**config.mk**
```make
export PLATFORM = ihp-sg13g2
export DESIGN_NAME = adc_pipe_capture_flat
export DESIGN_NICKNAME = d
export VERILOG_FILES = /design/src/rtl/adc_pipe_capture_if.sv /design/src/rtl/adc_pipe_capture.sv /design/src/flat_wrapper.sv
export SDC_FILE = /design/constraint.sdc
export NUM_CORES = 1
export LEC_CHECK = 0
export BUFFER_PORTS_ARGS = -buffer_cell sg13g2_buf_2
export CAP_MARGIN = 10
export CORE_ASPECT_RATIO = 1.75
export CORE_MARGIN = 22
export CORE_UTILIZATION = 60
export DETAILED_ROUTE_END_ITERATION = 10
export PLACE_DENSITY_LB_ADDON = 0.05
export SLEW_MARGIN = 10
export SYNTH_ARGS = -nofsm -noshare
export SYNTH_HDL_FRONTEND = slang
export SYNTH_SLANG_ARGS = --single-unit
```
**constraint.sdc**
```tcl
create_clock -name clock_i -period 2.6 [get_ports clock_i]
set_input_delay 0.52 -clock clock_i [delete_from_list [all_inputs] [get_ports clock_i]]
set_output_delay 0.52 -clock clock_i [all_outputs]
set_load 0.005 [all_outputs]
```
**src/rtl/adc_pipe_capture_if.sv**
```systemverilog
// Bus between the capture block and its environment: ADC code in, trigger controls,
// and the valid/ready read port with burst status.
interface adc_pipe_capture_if #(
    parameter int NUM_BITS = 3,
    parameter int DEPTH    = 16
);
    localparam int CW = $clog2(DEPTH + 1);

    logic [NUM_BITS-1:0] d_i;
    logic                arm_i;
    logic                trig_i;
    logic                abort_i;
    logic                rd_ready_i;
    logic                rd_valid_o;
    logic [NUM_BITS-1:0] rd_data_o;
    logic                busy_o;
    logic                done_o;
    logic [CW-1:0]       clip_cnt_o;

    modport master (
        output d_i, arm_i, trig_i, abort_i, rd_ready_i,
        input  rd_valid_o, rd_data_o, busy_o, done_o, clip_cnt_o
    );

    modport slave (
        input  d_i, arm_i, trig_i, abort_i, rd_ready_i,
        output rd_valid_o, rd_data_o, busy_o, done_o, clip_cnt_o
    );
endinterface

```
**src/rtl/adc_pipe_capture.sv**
```systemverilog
// Burst capture of pipelined-ADC codes: waits out the encoder fill, captures DEPTH codes
// on trigger, counts full-scale codes, and drains the burst over a valid/ready port.
module adc_pipe_capture #(
    parameter int NUM_BITS = 3,
    parameter int DEPTH    = 16,
    parameter int LATENCY  = 3
) (
    input  logic               clock_i,
    input  logic               reset_i,
    adc_pipe_capture_if.slave  bus
);
    localparam int PW     = $clog2(DEPTH);
    localparam int CW     = $clog2(DEPTH + 1);
    localparam int FILL_W = (LATENCY < 2) ? 1 : $clog2(LATENCY + 1);
    localparam logic [FILL_W-1:0]   FILL_LAST = FILL_W'((LATENCY == 0) ? 0 : LATENCY - 1);
    localparam logic [PW-1:0]       PTR_LAST  = PW'(DEPTH - 1);
    localparam logic [NUM_BITS-1:0] CODE_MAX  = '1;

    typedef enum logic [2:0] {
        S_FILL,
        S_IDLE,
        S_ARMED,
        S_CAPTURE,
        S_READOUT
    } state_t;

    state_t              state_q, state_d;
    logic [FILL_W-1:0]   fill_cnt_q, fill_cnt_d;
    logic [PW-1:0]       wr_ptr_q, wr_ptr_d;
    logic [PW-1:0]       rd_ptr_q, rd_ptr_d;
    logic [CW-1:0]       clip_cnt_q, clip_cnt_d;
    logic                done_q, done_d;
    logic [NUM_BITS-1:0] mem_q [DEPTH];
    logic                wr_en;
    logic [PW-1:0]       wr_addr;
    logic                is_full_scale;

    assign is_full_scale = (bus.d_i == '0) || (bus.d_i == CODE_MAX);

    always_comb begin
        state_d    = state_q;
        fill_cnt_d = fill_cnt_q;
        wr_ptr_d   = wr_ptr_q;
        rd_ptr_d   = rd_ptr_q;
        clip_cnt_d = clip_cnt_q;
        done_d     = 1'b0;
        wr_en      = 1'b0;
        wr_addr    = wr_ptr_q;
        case (state_q)
            S_FILL: begin
                if (fill_cnt_q == FILL_LAST) state_d = S_IDLE;
                else                         fill_cnt_d = fill_cnt_q + 1'b1;
            end
            S_IDLE: begin
                if (bus.arm_i) state_d = S_ARMED;
            end
            S_ARMED: begin
                if (bus.abort_i) begin
                    state_d  = S_IDLE;
                    wr_ptr_d = '0;
                    rd_ptr_d = '0;
                end else if (bus.trig_i) begin
                    wr_en      = 1'b1;
                    wr_addr    = '0;
                    clip_cnt_d = CW'(is_full_scale);
                    wr_ptr_d   = PW'(1);
                    state_d    = S_CAPTURE;
                end
            end
            S_CAPTURE: begin
                if (bus.abort_i) begin
                    state_d  = S_IDLE;
                    wr_ptr_d = '0;
                    rd_ptr_d = '0;
                end else begin
                    wr_en      = 1'b1;
                    clip_cnt_d = clip_cnt_q + CW'(is_full_scale);
                    if (wr_ptr_q == PTR_LAST) begin
                        wr_ptr_d = '0;
                        state_d  = S_READOUT;
                    end else begin
                        wr_ptr_d = wr_ptr_q + 1'b1;
                    end
                end
            end
            S_READOUT: begin
                if (bus.abort_i) begin
                    state_d  = S_IDLE;
                    wr_ptr_d = '0;
                    rd_ptr_d = '0;
                end else if (bus.rd_ready_i) begin
                    // Last word accepted: return to IDLE with a one-cycle done pulse.
                    if (rd_ptr_q == PTR_LAST) begin
                        rd_ptr_d = '0;
                        done_d   = 1'b1;
                        state_d  = S_IDLE;
                    end else begin
                        rd_ptr_d = rd_ptr_q + 1'b1;
                    end
                end
            end
            default: state_d = S_FILL;
        endcase
    end

    always_ff @(posedge clock_i or posedge reset_i) begin
        if (reset_i) begin
            state_q    <= S_FILL;
            fill_cnt_q <= '0;
            wr_ptr_q   <= '0;
            rd_ptr_q   <= '0;
            clip_cnt_q <= '0;
            done_q     <= 1'b0;
        end else begin
            state_q    <= state_d;
            fill_cnt_q <= fill_cnt_d;
            wr_ptr_q   <= wr_ptr_d;
            rd_ptr_q   <= rd_ptr_d;
            clip_cnt_q <= clip_cnt_d;
            done_q     <= done_d;
        end
    end

    // Sample storage carries no reset; contents are only read after a full burst write.
    always_ff @(posedge clock_i) begin
        if (wr_en) mem_q[wr_addr] <= bus.d_i;
    end

    assign bus.busy_o     = (state_q == S_ARMED) || (state_q == S_CAPTURE) || (state_q == S_READOUT);
    assign bus.rd_valid_o = (state_q == S_READOUT);
    assign bus.rd_data_o  = (state_q == S_READOUT) ? mem_q[rd_ptr_q] : '0;
    assign bus.done_o     = done_q;
    assign bus.clip_cnt_o = clip_cnt_q;
endmodule
```
**src/flat_wrapper.sv**
```systemverilog
// flat-port wrapper written by rule: the top's interface ports become plain ports
module adc_pipe_capture_flat 
#(
    parameter int NUM_BITS = 3,
    parameter int DEPTH    = 16,
    parameter int LATENCY  = 3
)
  (clock_i, reset_i, bus_d_i, bus_arm_i, bus_trig_i, bus_abort_i, bus_rd_ready_i, bus_rd_valid_o, bus_rd_data_o, bus_busy_o, bus_done_o, bus_clip_cnt_o);
  adc_pipe_capture_if #(.NUM_BITS(NUM_BITS), .DEPTH(DEPTH)) bus_i ();
  input  logic clock_i;
  input  logic reset_i;
  input wire logic [$bits(bus_i.d_i)-1:0] bus_d_i;
  input wire logic [$bits(bus_i.arm_i)-1:0] bus_arm_i;
  input wire logic [$bits(bus_i.trig_i)-1:0] bus_trig_i;
  input wire logic [$bits(bus_i.abort_i)-1:0] bus_abort_i;
  input wire logic [$bits(bus_i.rd_ready_i)-1:0] bus_rd_ready_i;
  output wire logic [$bits(bus_i.rd_valid_o)-1:0] bus_rd_valid_o;
  output wire logic [$bits(bus_i.rd_data_o)-1:0] bus_rd_data_o;
  output wire logic [$bits(bus_i.busy_o)-1:0] bus_busy_o;
  output wire logic [$bits(bus_i.done_o)-1:0] bus_done_o;
  output wire logic [$bits(bus_i.clip_cnt_o)-1:0] bus_clip_cnt_o;
  assign bus_i.d_i = bus_d_i;
  assign bus_i.arm_i = bus_arm_i;
  assign bus_i.trig_i = bus_trig_i;
  assign bus_i.abort_i = bus_abort_i;
  assign bus_i.rd_ready_i = bus_rd_ready_i;
  assign bus_rd_valid_o = bus_i.rd_valid_o;
  assign bus_rd_data_o = bus_i.rd_data_o;
  assign bus_busy_o = bus_i.busy_o;
  assign bus_done_o = bus_i.done_o;
  assign bus_clip_cnt_o = bus_i.clip_cnt_o;
  adc_pipe_capture #(.NUM_BITS(NUM_BITS), .DEPTH(DEPTH), .LATENCY(LATENCY)) u_core (.clock_i(clock_i), .reset_i(reset_i), .bus(bus_i));
endmodule
```
After elaboration in Yosys (flattened, before gate mapping):

Memories as Yosys holds them, arrays and structs flattened.
Cells that the tools add are included.

* input port bits: 9
* memory bits (read-only): 0
* output and inout bits: 11
* latch bits: 0
* bits in registers: 19
* bits in writable memories: 48
* memories kept: 1

Memory list
* u_core.mem_q: words 16, width 3, rd ports 1, clocked after memory_dff 0, write ports 1, RTL line adc_pipe_capture.sv:33 `logic [NUM_BITS-1:0] mem_q [DEPTH];`

* add/sub/neg operators: 4
* bitwise logic cells: 1
* eq/ne operators: 19
* reductions and logical operators: 14
* $mul: 0
* div/mod/pow operators: 0
* muxes and demuxes: 38
* shifts and indexed selects: 0
* $lt $le $gt $ge: 0

Operators with widths (number)
* 2-to-1 mux 4 bit: 11
* 2-to-1 mux 3 bit: 10
* 2-to-1 mux 5 bit: 3
* case mux 3 bit (5 select lines): 1
* case mux 4 bit (3 select lines): 1
* inequality test 2 bit (second input constant): 5
* case mux 5 bit (2 select lines): 1
* 2-to-1 mux 1 bit: 9
* adder 4 x 1 -> 4 bit (second input constant): 2
* equality test 4 bit (second input constant): 2
* case mux 4 bit (2 select lines): 1
* equality test 3 x 2 -> 1 bit (second input constant): 2
* equality test 3 bit (second input constant): 2
* zero test 3 bit: 2
* inequality test 3 x 2 -> 1 bit (second input constant): 2
* inequality test 3 bit (second input constant): 2
* AND reduction 3 bit: 2
* AND reduction 6 bit: 1
* adder 5 x 1 -> 5 bit: 1
* inequality test 2 x 1 -> 1 bit (second input constant): 2
* AND reduction 4 bit: 1
* nonzero test 2 bit: 2
* equality test 3 x 1 -> 1 bit (second input constant): 1
* logical OR 1 bit: 3
* 7 further kinds: 7

Logic depth before layout (Yosys ltp):

Gate-level depths: netlist of run 1.

* depth in word-level cells: 5
* mapped depth: 7
* depth with buffers taken out: 5

Least setup slack after synthesis of run 1:

No wires, ideal clock.

* kind: reg2out
* start: register u_core.rd_ptr_q[0]
* end: output bus_rd_data_o[2]
* cell stages (with the launch flop): 7
* arrival time: 857 ps
* path slack: 1223 ps
* required time: 2080 ps
* path buffers: 3
* cell sequence: dfrbpq_1 -> buf_4 -> buf_4 -> buf_2 -> o21ai_1 -> mux4_1 -> o21ai_1

* word-level cells in the longest chain between the ends: 2

Ends and longest elaborated chain
* start: declaration: RTL line adc_pipe_capture.sv:30 `logic [PW-1:0] rd_ptr_q, rd_ptr_d;`
* start signal: assignment: RTL line adc_pipe_capture.sv:118 `rd_ptr_q <= rd_ptr_d;`
* memory (16 x 3 bit)
* 2-to-1 mux 3 bit: RTL line adc_pipe_capture.sv:131 `assign bus.rd_data_o = (state_q == S_READOUT) ? mem_q[rd_ptr_q] : '0;`
* end: declaration: RTL line flat_wrapper.sv:18 `output wire logic [$bits(bus_i.rd_data_o)-1:0] bus_rd_data_o;`

Every way passes these cells.

Worst setup path after layout of run 1:

Same ends and word-level chain as after synthesis.

==> results of run 1 <==
==> final cells by class <==
type,instances,area (um^2)
Timing Repair Buffer,43,348
Multi-Input combinational cell,236,3030
Sequential cell,67,3280
Inverter,13,70.8
Fill cell,520,3240
Clock inverter,13,70.8
Clock buffer,17,392
Tie cell,48,348
==> cells by family after synthesis <==
family,count (synthesis)
other,1
AOI/OAI and AO/OA,50
xor gates and xnor gates,3
muxes,66
DFF,67
and+or+nand+nor,117
buffers and inverters,34
==> layer usage <==
layer   wire length [um]  global-route usage (%)  vias to the layer above
Metal5                 0                       0                        -
Metal4               713                   0.421                        0
Metal3              4000                    9.28                       86
Metal2              6520                    21.1                     1169
Metal1                 -                       -                     1401
==> power groups by stage <==
stage	Sequential, mW	Clock (mW)	Combinational (mW)
after floorplan	1.71	0	0.661
after global placement	1.75	0	0.729
after detailed placement	1.76	0	0.743
after CTS	1.74	0.786	0.745
after global routing	1.76	0.826	0.817
final	1.74	0.769	0.746
==> registers in the layout, indices dropped and copies added, names as in the netlist <==
register	cells
u_core.state_q	3
u_core.mem_q	48
u_core.rd_ptr_q	4
u_core.bus.done_o	1
u_core.wr_ptr_q	4
u_core.fill_cnt_q	2
u_core.bus.clip_cnt_o	5
==> layout by cell type (no fill, tap or decap), drive strengths merged, types with 15 or more instances in the layout <==
cell type | synthesis | final
inv | 13 | 26
nor2 | 16 | 16
buf | 21 | 60
mux2 | 60 | 60
tiehi | 1 | 48
nand2b | 19 | 19
o21ai | 24 | 24
nor3 | 15 | 15
dfrbpq | 67 | 67
==> per-stage QoR <==
stage	utilization (%)	power [mW]	std cells	setup slack (ns)
3_5_place_dp	65.7	2.50	407	0.839
5_1_grt	70.0	3.41	437	0.341
3_3_place_gp	65.7	2.48	407	0.889
4_1_cts	70.0	3.28	437	0.474
6_report	70.0	3.26	437	0.485
2_1_floorplan	-	2.37	385	1.22
==> path summary, 6_finish.rpt <==
kind	to	start	slack [ns]	cells past startpoint
min in group asynchronous	u_core.wr_ptr_q[0]	reset_i	0.57	2
max in group asynchronous	u_core.bus.clip_cnt_o[4]	reset_i	1.72	3
worst min-delay path	u_core.fill_cnt_q[1]	u_core.fill_cnt_q[1]	0.29	1
worst max register to register	u_core.mem_q[14][2]	u_core.state_q[2]	1.08	6
worst min register to register	u_core.fill_cnt_q[1]	u_core.fill_cnt_q[1]	0.29	1
worst max-delay path	bus_rd_data_o[2]	u_core.rd_ptr_q[0]	0.48	7
==> worst reg2reg max path: stages (launching register included) <==
cell,delay [ns]
dfrbpq_1,0.24
nand2b_2,0.17
buf_1,0.13
buf_1,0.16
or4_1,0.29
nor3_2,0.20
mux2_1,0.21
==> flow_metrics.py, run 1 <==
metrics = {
    "run_status": {
        "status": "finished with violations",
        "violations": "max-fanout violations",
    },
    "cells_and_area": {
        "area_delta_synth_final_pct": 14.0,
        "design_area_um2": 7540,
        "n_antenna_cell": 0,
        "layout-drive-gt1-share_pct": 12.1,
        "nets": 435,
    },
    "power_and_ir_drop": {
        "p_leak_nw": 240,
        "swShare_pct": 23.2,
        "p_switching_uw": 758,
        "power_density_nw_per_um2": 432,
        "internal_power_mw": 2.50,
        "ir_drop_uv": 2470,
        "power_frac_clock_pct": 23.6,
        "p_comb_share_pct": 22.9,
        "p_seq_share_pct": 53.5,
    },
    "timing": {
        "finalCritPeriodShare_pct": 81.4,
        "worstMarginPinSlew_ns": 0.433,
        "fmax_mhz": 473,
        "whs_ns": 0.295,
        "slew_violations": 0,
        "fin_crit_ns": 2.12,
        "maxSlewHeadroom_pct": 82.7,
        "drv_fanout": 1,
        "skew_ns": 0.00525,
        "finalSetupViolCount": 0,
        "grt_setup_unrepaired": "no",
        "setup_tns_ns": 0,
        "hold_viol_final": 0,
    },
    "logic_synthesis": {
        "yosys_most_used_dff": "dfrbpq_1",
        "ys_ff_latch": 67,
        "ys_types": 37,
        "syn_area_per_cell_um2": 19.6,
        "netlist_area_um2": 6620,
        "synth-xor-area-share_pct": 0.658,
        "synth_area_leaders": "dfrbpq_1 50%, mux2_1 16%, mux4_1 3.5%, o21ai_1 3.3%, nand2b_1 2.5%",
        "netlist_top_cells_count": "67 x dfrbpq_1, 60 x mux2_1, 24 x o21ai_1",
        "synth_mux_area_share_pct": 19.9,
        "synth_top_cell_by_area": "dfrbpq_1",
        "yosys_warnings": 1,
        "yosys.area.top_type_share_pct": 49.6,
        "seq_area_frac_synth_pct": 49.6,
        "synth_compound_area_share_pct": 7.62,
        "synthSimpleGateAreaFrac_pct": 17.6,
        "synth_comb_area_leader": "multiplexers",
        "syn_inst": 338,
        "yosysMostFrequentCell": "dfrbpq_1",
    },
    "floorplanning": {
        "start_util_pct": 61.4,
        "die_w_um": 123,
        "taps": 0,
        "ios": 20,
        "die-area_um2": 22600,
        "coreArea_um2": 10800,
        "std_cell_rows": 36,
        "dieHeight_um": 183,
    },
    "detailed_routing": {
        "post_drt_wl_per_cell_um": 25.7,
        "post-route-drc-count": 0,
        "ant_nets": 0,
        "first_pass_iters": 4,
        "num_vias": 2656,
        "finalWirelength_mm": 11.2,
        "via_per_inst": 6.08,
        "dr.first_iter.drc_count": 174,
    },
    "worst_setup_path": {
        "start_kind": "flop",
        "end_kind": "primary output",
        "worstPathArrival_ns": 1.60,
        "crit_type": "reg2out",
        "critPathBufInv": 4,
        "cpLargestDelayFamily": "buffers and inverters",
        "path_cells": "buf_2 -> buf_1 -> buf_1 -> o21ai_1 -> mux4_1 -> o21ai_1 -> buf_2",
        "critical_path_required_ns": 2.08,
        "crit_slowest_cell": "dfrbpq_1",
        "cp_max_fo": 8,
        "critPathMaxStageDelay_ns": 0.26,
    },
    "clock_tree": {
        "clockBufferDepth": 2,
        "tritoncts": "built",
        "clock-root-buffer": "buf_4",
        "cts_setup_buffers": 0,
        "cts.sinks": 67,
        "clk_pin_slew_ns": 0.03,
        "htree_num_levels": 4,
        "cts_resized": 0,
        "clk_latency_ns": 0.34,
        "cts_buffers": 17,
        "ctsHoldBuffers": 0,
    },
    "flow_run": {
        "drv_cap": 0,
    },
    "grt": {
        "grt_start_max_net_pins": 17,
        "grt_usage_pct": 7.28,
        "grt_pass1_wl_mm": 17.8,
        "gr-total-overflow": 0,
        "antenna_found_initial": 0,
        "grt_pass1_vias": 2718,
    },
    "placed_design": {
        "io_buffers": 19,
        "gp_congestion": 0.485,
        "postPlaceCellArea_um2": 7080,
        "place_hpwl_mm": 8.89,
    },
    "min_path": {
        "hold_class": "reg2reg",
    },
}
No activity file was read; power rests on OpenSTA's default activity.
==> run 2, diff against run 1 <==
--- a/config.mk
+++ b/config.mk
@@ -5,11 +5,12 @@
 export SDC_FILE = /design/constraint.sdc
 export NUM_CORES = 1
 export LEC_CHECK = 0
+export ABC_AREA = 1
 export BUFFER_PORTS_ARGS = -buffer_cell sg13g2_buf_2
 export CAP_MARGIN = 10
 export CORE_ASPECT_RATIO = 1.75
 export CORE_MARGIN = 22
-export CORE_UTILIZATION = 60
+export CORE_UTILIZATION = 54
 export DETAILED_ROUTE_END_ITERATION = 10
 export PLACE_DENSITY_LB_ADDON = 0.05
 export SLEW_MARGIN = 10
==> constraint.sdc (replaced) <==
create_clock -name clock_i -period 1.7 [get_ports clock_i]
set_input_delay 0.34 -clock clock_i [delete_from_list [all_inputs] [get_ports clock_i]]
set_output_delay 0.34 -clock clock_i [all_outputs]
set_load 0.005 [all_outputs]
==> flow_metrics.py, run 2 <==
metrics = {
    "timing": {
        "slew_violations": 0,
        "worstMarginPinSlew_ns": 0.327,
        "finalCritPeriodShare_pct": 95.4,
        "grt_setup_unrepaired": "no",
        "maxSlewHeadroom_pct": 87.0,
        "finalSetupViolCount": 0,
        "fmax_mhz": 617,
        "drv_fanout": 1,
        "whs_ns": 0.249,
        "skew_ns": 0.00903,
        "setup_tns_ns": 0,
        "hold_viol_final": 0,
        "fin_ws_ns": 0.0784,
        "fin_crit_ns": 1.62,
    },
    "clock_tree": {
        "clk_pin_slew_ns": 0.03,
        "tritoncts": "built",
        "cts.sinks": 67,
        "cts_buffers": 17,
        "clk_latency_ns": 0.29,
        "clock-root-buffer": "buf_8",
        "ctsHoldBuffers": 0,
        "htree_num_levels": 4,
        "cts_resized": 0,
        "cts_setup_buffers": 0,
        "clockBufferDepth": 2,
    },
    "detailed_routing": {
        "dr.first_iter.drc_count": 170,
        "ant_nets": 0,
        "num_vias": 3024,
        "post_drt_wl_per_cell_um": 23.0,
        "post-route-drc-count": 0,
        "via_per_inst": 5.85,
        "first_pass_iters": 5,
        "finalWirelength_mm": 11.9,
    },
    "worst_setup_path": {
        "crit_type": "reg2out",
        "worstPathArrival_ns": 1.28,
        "end_kind": "primary output",
        "cp_max_fo": 8,
        "critical_path_required_ns": 1.36,
        "start_kind": "flop",
    },
    "floorplanning": {
        "taps": 0,
        "dieHeight_um": 185,
        "die-area_um2": 23100,
        "coreArea_um2": 11300,
        "std_cell_rows": 37,
        "die_w_um": 125,
        "start_util_pct": 54.6,
        "ios": 20,
    },
    "power_and_ir_drop": {
        "power_frac_clock_pct": 33.8,
        "total_power_mw": 5.90,
        "internal_power_mw": 4.45,
        "ir_drop_uv": 14700,
        "power_density_nw_per_um2": 779,
        "p_leak_nw": 273,
        "p_seq_share_pct": 46.8,
        "p_comb_share_pct": 19.4,
        "swShare_pct": 24.5,
        "p_switching_mw": 1.45,
    },
    "placed_design": {
        "io_buffers": 19,
        "place_hpwl_mm": 9.23,
        "gp_congestion": 0.492,
        "place_ws_ns": 0.199,
    },
    "logic_synthesis": {
        "yosys_warnings": 1,
        "ys_ff_latch": 67,
        "netlist_area_um2": 6160,
        "syn_area_per_cell_um2": 15.0,
        "seq_area_frac_synth_pct": 53.3,
        "netlist_top_cells_count": "67 x dfrbpq_1, 58 x nand2_1, 51 x o21ai_1",
        "yosys_most_used_dff": "dfrbpq_1",
        "synth_area_leaders": "dfrbpq_1 53%, o21ai_1 7.5%, a21oi_1 7.2%, nand2_1 6.8%, nand3_1 5.7%",
        "ys_types": 24,
        "yosys.area.top_type_share_pct": 53.3,
        "syn_inst": 410,
        "yosysMostFrequentCell": "dfrbpq_1",
        "synth_top_cell_by_area": "dfrbpq_1",
    },
    "grt": {
        "grt_start_max_net_pins": 17,
        "antenna_found_initial": 0,
        "grt_pass1_vias": 2883,
        "gr-total-overflow": 0,
        "grt_usage_pct": 7.55,
        "grt_pass1_wl_mm": 18.5,
    },
    "cells_and_area": {
        "layout-drive-gt1-share_pct": 12.8,
        "n_antenna_cell": 0,
        "mostFrequentLayoutCells": "67 x dfrbpq_1, 58 x nand2_1, 51 x o21ai_1, 49 x a21oi_1, 48 x tiehi",
        "final_common_cell": "dfrbpq_1",
        "area_delta_synth_final_pct": 23.0,
        "largest_reg_flops": 48,
        "nets": 515,
        "top_register": "u_core.mem_q",
    },
    "run_status": {
        "violations": "max-fanout violations",
        "status": "finished with violations",
    },
    "min_path": {
        "hold_class": "in2reg",
    },
    "flow_run": {
        "drv_cap": 0,
    },
}
==> run 2: layout make-up <==
cell class	count	area [um^2]
timing repair buffer	42	356
fill	581	3700
multi-input combinational	289	2530
clock buffer	17	749
tie	48	348
clock inverter	13	70.8
sequential	67	3280
inverter	41	240
==> run 2: power by group through the flow <==
stage / clock [mW] / combinational (mW) / sequential [mW]
finish: 2.00 / 1.14 / 2.76
global route: 2.09 / 1.28 / 2.79
CTS: 2.02 / 1.13 / 2.76
detailed placement: 0 / 1.12 / 2.78
global placement: 0 / 1.10 / 2.77
floorplan: 0 / 0.818 / 2.72
==> run 2: through the flow <==
step                      instances  instance area (um^2)  utilization, %
after floorplan                 457                  6500               -
after global routing            517                  7580            67.2
after CTS                       517                  7560            67.1
final                           517                  7580            67.2
after global placement          487                  6740            59.8
after detailed placement        487                  6740            59.8
==> run 2: final timing paths <==
kind	from	slack (ns)	cells past startpoint	to
worst max-delay path	u_core.rd_ptr_q[2]	0.08	8	bus_rd_data_o[2]
worst min-delay path	bus_rd_ready_i	0.25	3	u_core.bus.done_o
worst max register to register	u_core.state_q[0]	0.38	8	u_core.mem_q[5][1]
worst min register to register	u_core.bus.clip_cnt_o[4]	0.29	1	u_core.bus.clip_cnt_o[4]
max in group asynchronous	reset_i	1.06	3	u_core.rd_ptr_q[3]
min in group asynchronous	reset_i	0.39	2	u_core.wr_ptr_q[3]
==> run 2: per-layer routing <==
metal	global-route usage (%)	up-vias	wire length, um
Metal1	-	1567	-
Metal2	21.1	1334	6490
Metal3	10.0	121	4410
Metal4	0.708	2	992
Metal5	0	-	14
==> run 2: critical path: stages, from the launching register on <==
cell      delay (ns)
dfrbpq_1        0.22
buf_1           0.16
buf_2           0.15
nand2b_1        0.07
nand3_1         0.05
nand3_1         0.13
nand3_1         0.06
a21oi_1         0.07
buf_2           0.09
==> run 2: cells by family (layout without fill, tap and decap cells) <==
group / count (synthesis) / after routing / share of synthesized area [%]
AOI/OAI and AO/OA: 103 / 103 / 15.3
DFF: 67 / 67 / 53.3
and+or+nand+nor: 184 / 184 / 25.3
buffers and inverters: 53 / 113 / 5.51
xor gates and xnor gates: 2 / 2 / 0.471
other: 1 / 48 / 0.118
==> run 3, diff against run 2 <==
--- a/config.mk
+++ b/config.mk
@@ -8,7 +8,7 @@
 export ABC_AREA = 1
 export BUFFER_PORTS_ARGS = -buffer_cell sg13g2_buf_2
 export CAP_MARGIN = 10
-export CORE_ASPECT_RATIO = 1.75
+export CORE_ASPECT_RATIO = 0.75
 export CORE_MARGIN = 22
 export CORE_UTILIZATION = 54
 export DETAILED_ROUTE_END_ITERATION = 10
==> flow_metrics.py, run 3 (synthesis results as in run 2) <==
metrics = {
    "timing": {
        "skew_ns": 0.00315,
        "hold_viol_final": 0,
        "fin_ws_ns": 0.0946,
        "finalSetupViolCount": 0,
        "drv_fanout": 1,
        "slew_violations": 0,
        "maxSlewHeadroom_pct": 87.6,
        "fmax_mhz": 623,
        "setup_tns_ns": 0,
        "finalCritPeriodShare_pct": 94.4,
        "whs_ns": 0.208,
        "fin_crit_ns": 1.61,
        "worstMarginPinSlew_ns": 0.312,
    },
    "cells_and_area": {
        "finalNonFillerCells": 520,
        "layout-drive-gt1-share_pct": 15.0,
        "n_antenna_cell": 0,
        "largest_reg_flops": 48,
        "mostFrequentLayoutCells": "66 x dfrbpq_1, 57 x nand2_1, 51 x o21ai_1, 48 x tiehi, 47 x a21oi_1",
        "nets": 518,
        "top_register": "u_core.mem_q",
        "area_delta_synth_final_pct": 18.9,
        "final_common_cell": "dfrbpq_1",
        "nFillCells": 574,
    },
    "grt": {
        "use_metal4_pct": 0,
        "metal3_usage_pct": 13.4,
        "grt_usage_pct": 7.46,
        "grt_start_max_net_pins": 17,
        "antenna_found_initial": 0,
        "use_metal2_pct": 16.8,
        "grt_pass1_vias": 2967,
        "grt_busiest_layer": "Metal2",
        "grt_pass1_wl_mm": 18.8,
        "gr-total-overflow": 0,
    },
    "power_and_ir_drop": {
        "p_seq_share_pct": 53.0,
        "swShare_pct": 26.4,
        "total_power_mw": 5.20,
        "power_density_nw_per_um2": 710,
        "ir_drop_uv": 14900,
        "p_switching_mw": 1.37,
        "p_comb_share_pct": 24.0,
        "power_frac_clock_pct": 23.0,
        "internal_power_mw": 3.83,
        "p_leak_nw": 275,
    },
    "placed_design": {
        "gp_congestion": 0.515,
        "place_ws_ns": 0.214,
        "io_buffers": 19,
        "place_hpwl_mm": 9.31,
        "dpl.cell_count": 490,
    },
    "floorplanning": {
        "die-area_um2": 22800,
        "std_cell_rows": 24,
        "coreArea_um2": 11100,
        "taps": 0,
        "die_w_um": 167,
        "dieHeight_um": 136,
        "ios": 20,
        "start_util_pct": 55.3,
    },
    "detailed_routing": {
        "post-route-drc-count": 0,
        "ant_nets": 0,
        "num_vias": 2982,
        "first_pass_iters": 5,
        "via_per_inst": 5.73,
        "finalWirelength_mm": 12.1,
        "post_drt_wl_per_cell_um": 23.3,
        "dr.first_iter.drc_count": 185,
    },
    "worst_setup_path": {
        "worstPathArrival_ns": 1.27,
        "start_kind": "flop",
        "critical_path_required_ns": 1.36,
        "crit_type": "reg2out",
        "end_kind": "primary output",
        "cp_max_fo": 6,
    },
    "clock_tree": {
        "ctsHoldBuffers": 0,
        "clk_latency_ns": 0.33,
        "cts_buffers": 17,
        "htree_num_levels": 4,
        "cts.sinks": 67,
        "clockBufferDepth": 2,
        "clock-root-buffer": "buf_4",
        "clk_pin_slew_ns": 0.03,
        "tritoncts": "built",
    },
    "run_status": {
        "violations": "max-fanout violations",
        "status": "finished with violations",
    },
    "min_path": {
        "hold_class": "in2reg",
    },
    "flow_run": {
        "drv_cap": 0,
    },
}
[run 3: final timing paths]
| kind | from | to | slack (ns) | cells past startpoint |
|---|---|---|---|---|
| worst max-delay path | u_core.rd_ptr_q[2] | bus_rd_data_o[2] | 0.09 | 9 |
| worst min-delay path | bus_rd_ready_i | u_core.bus.done_o | 0.21 | 3 |
| worst max register to register | u_core.state_q[0] | u_core.mem_q[2][2] | 0.36 | 5 |
| worst min register to register | u_core.mem_q[8][2] | u_core.mem_q[8][2] | 0.29 | 2 |
| max in group asynchronous | reset_i | u_core.rd_ptr_q[1] | 1.05 | 3 |
| min in group asynchronous | reset_i | u_core.bus.clip_cnt_o[1] | 0.32 | 2 |
[run 3: layout make-up]
cell class | count | area [um^2] | area share, %
Multi-Input combinational cell | 289 | 2550 | 34.7
Clock buffer | 17 | 392 | 5.35
Tie cell | 48 | 348 | 4.75
Inverter | 41 | 245 | 3.34
Sequential cell | 67 | 3280 | 44.8
Timing Repair Buffer | 45 | 441 | 6.02
Clock inverter | 13 | 70.8 | 0.966
[run 3: per-layer routing]
layer	part of all wire, %	wire (um)
Metal4	1.7	203
Metal2	48	5830
Metal3	50	6030
Metal5	0.24	29
[run 3: worst max-delay path: stages, from the launching register on]
cell	delay (ns)
dfrbpq_1	0.20
inv_2	0.07
buf_4	0.10
buf_2	0.09
a21oi_1	0.07
o21ai_1	0.07
nand3_1	0.05
nand3_1	0.09
a21oi_2	0.10
buf_2	0.10
[run 3: repair_timing]
item / in CTS / in global routing
setup buffers: 0 / 0
pin swaps: 0 / 5
gates resized for setup: 3 / 24
setup endpoints to repair: 3 / 3
[run 3: power by group through the flow]
| stage | clock (mW) | sequential, mW | combinational (mW) |
|---|---|---|---|
| 6_report | 1.20 | 2.76 | 1.25 |
| 5_1_grt | 1.28 | 2.78 | 1.38 |
| 4_1_cts | 1.22 | 2.75 | 1.13 |
| 3_5_place_dp | 0 | 2.77 | 1.11 |
| 3_3_place_gp | 0 | 2.77 | 1.10 |
| 2_1_floorplan | 0 | 2.72 | 0.818 |
[run 3: stage by stage]
step | util [%] | instance area, um^2
2_1_floorplan | - | 6500
6_report | 65.7 | 7330
3_5_place_dp | 60.7 | 6760
5_1_grt | 65.7 | 7330
4_1_cts | 64.9 | 7230
3_3_place_gp | 60.7 | 6760
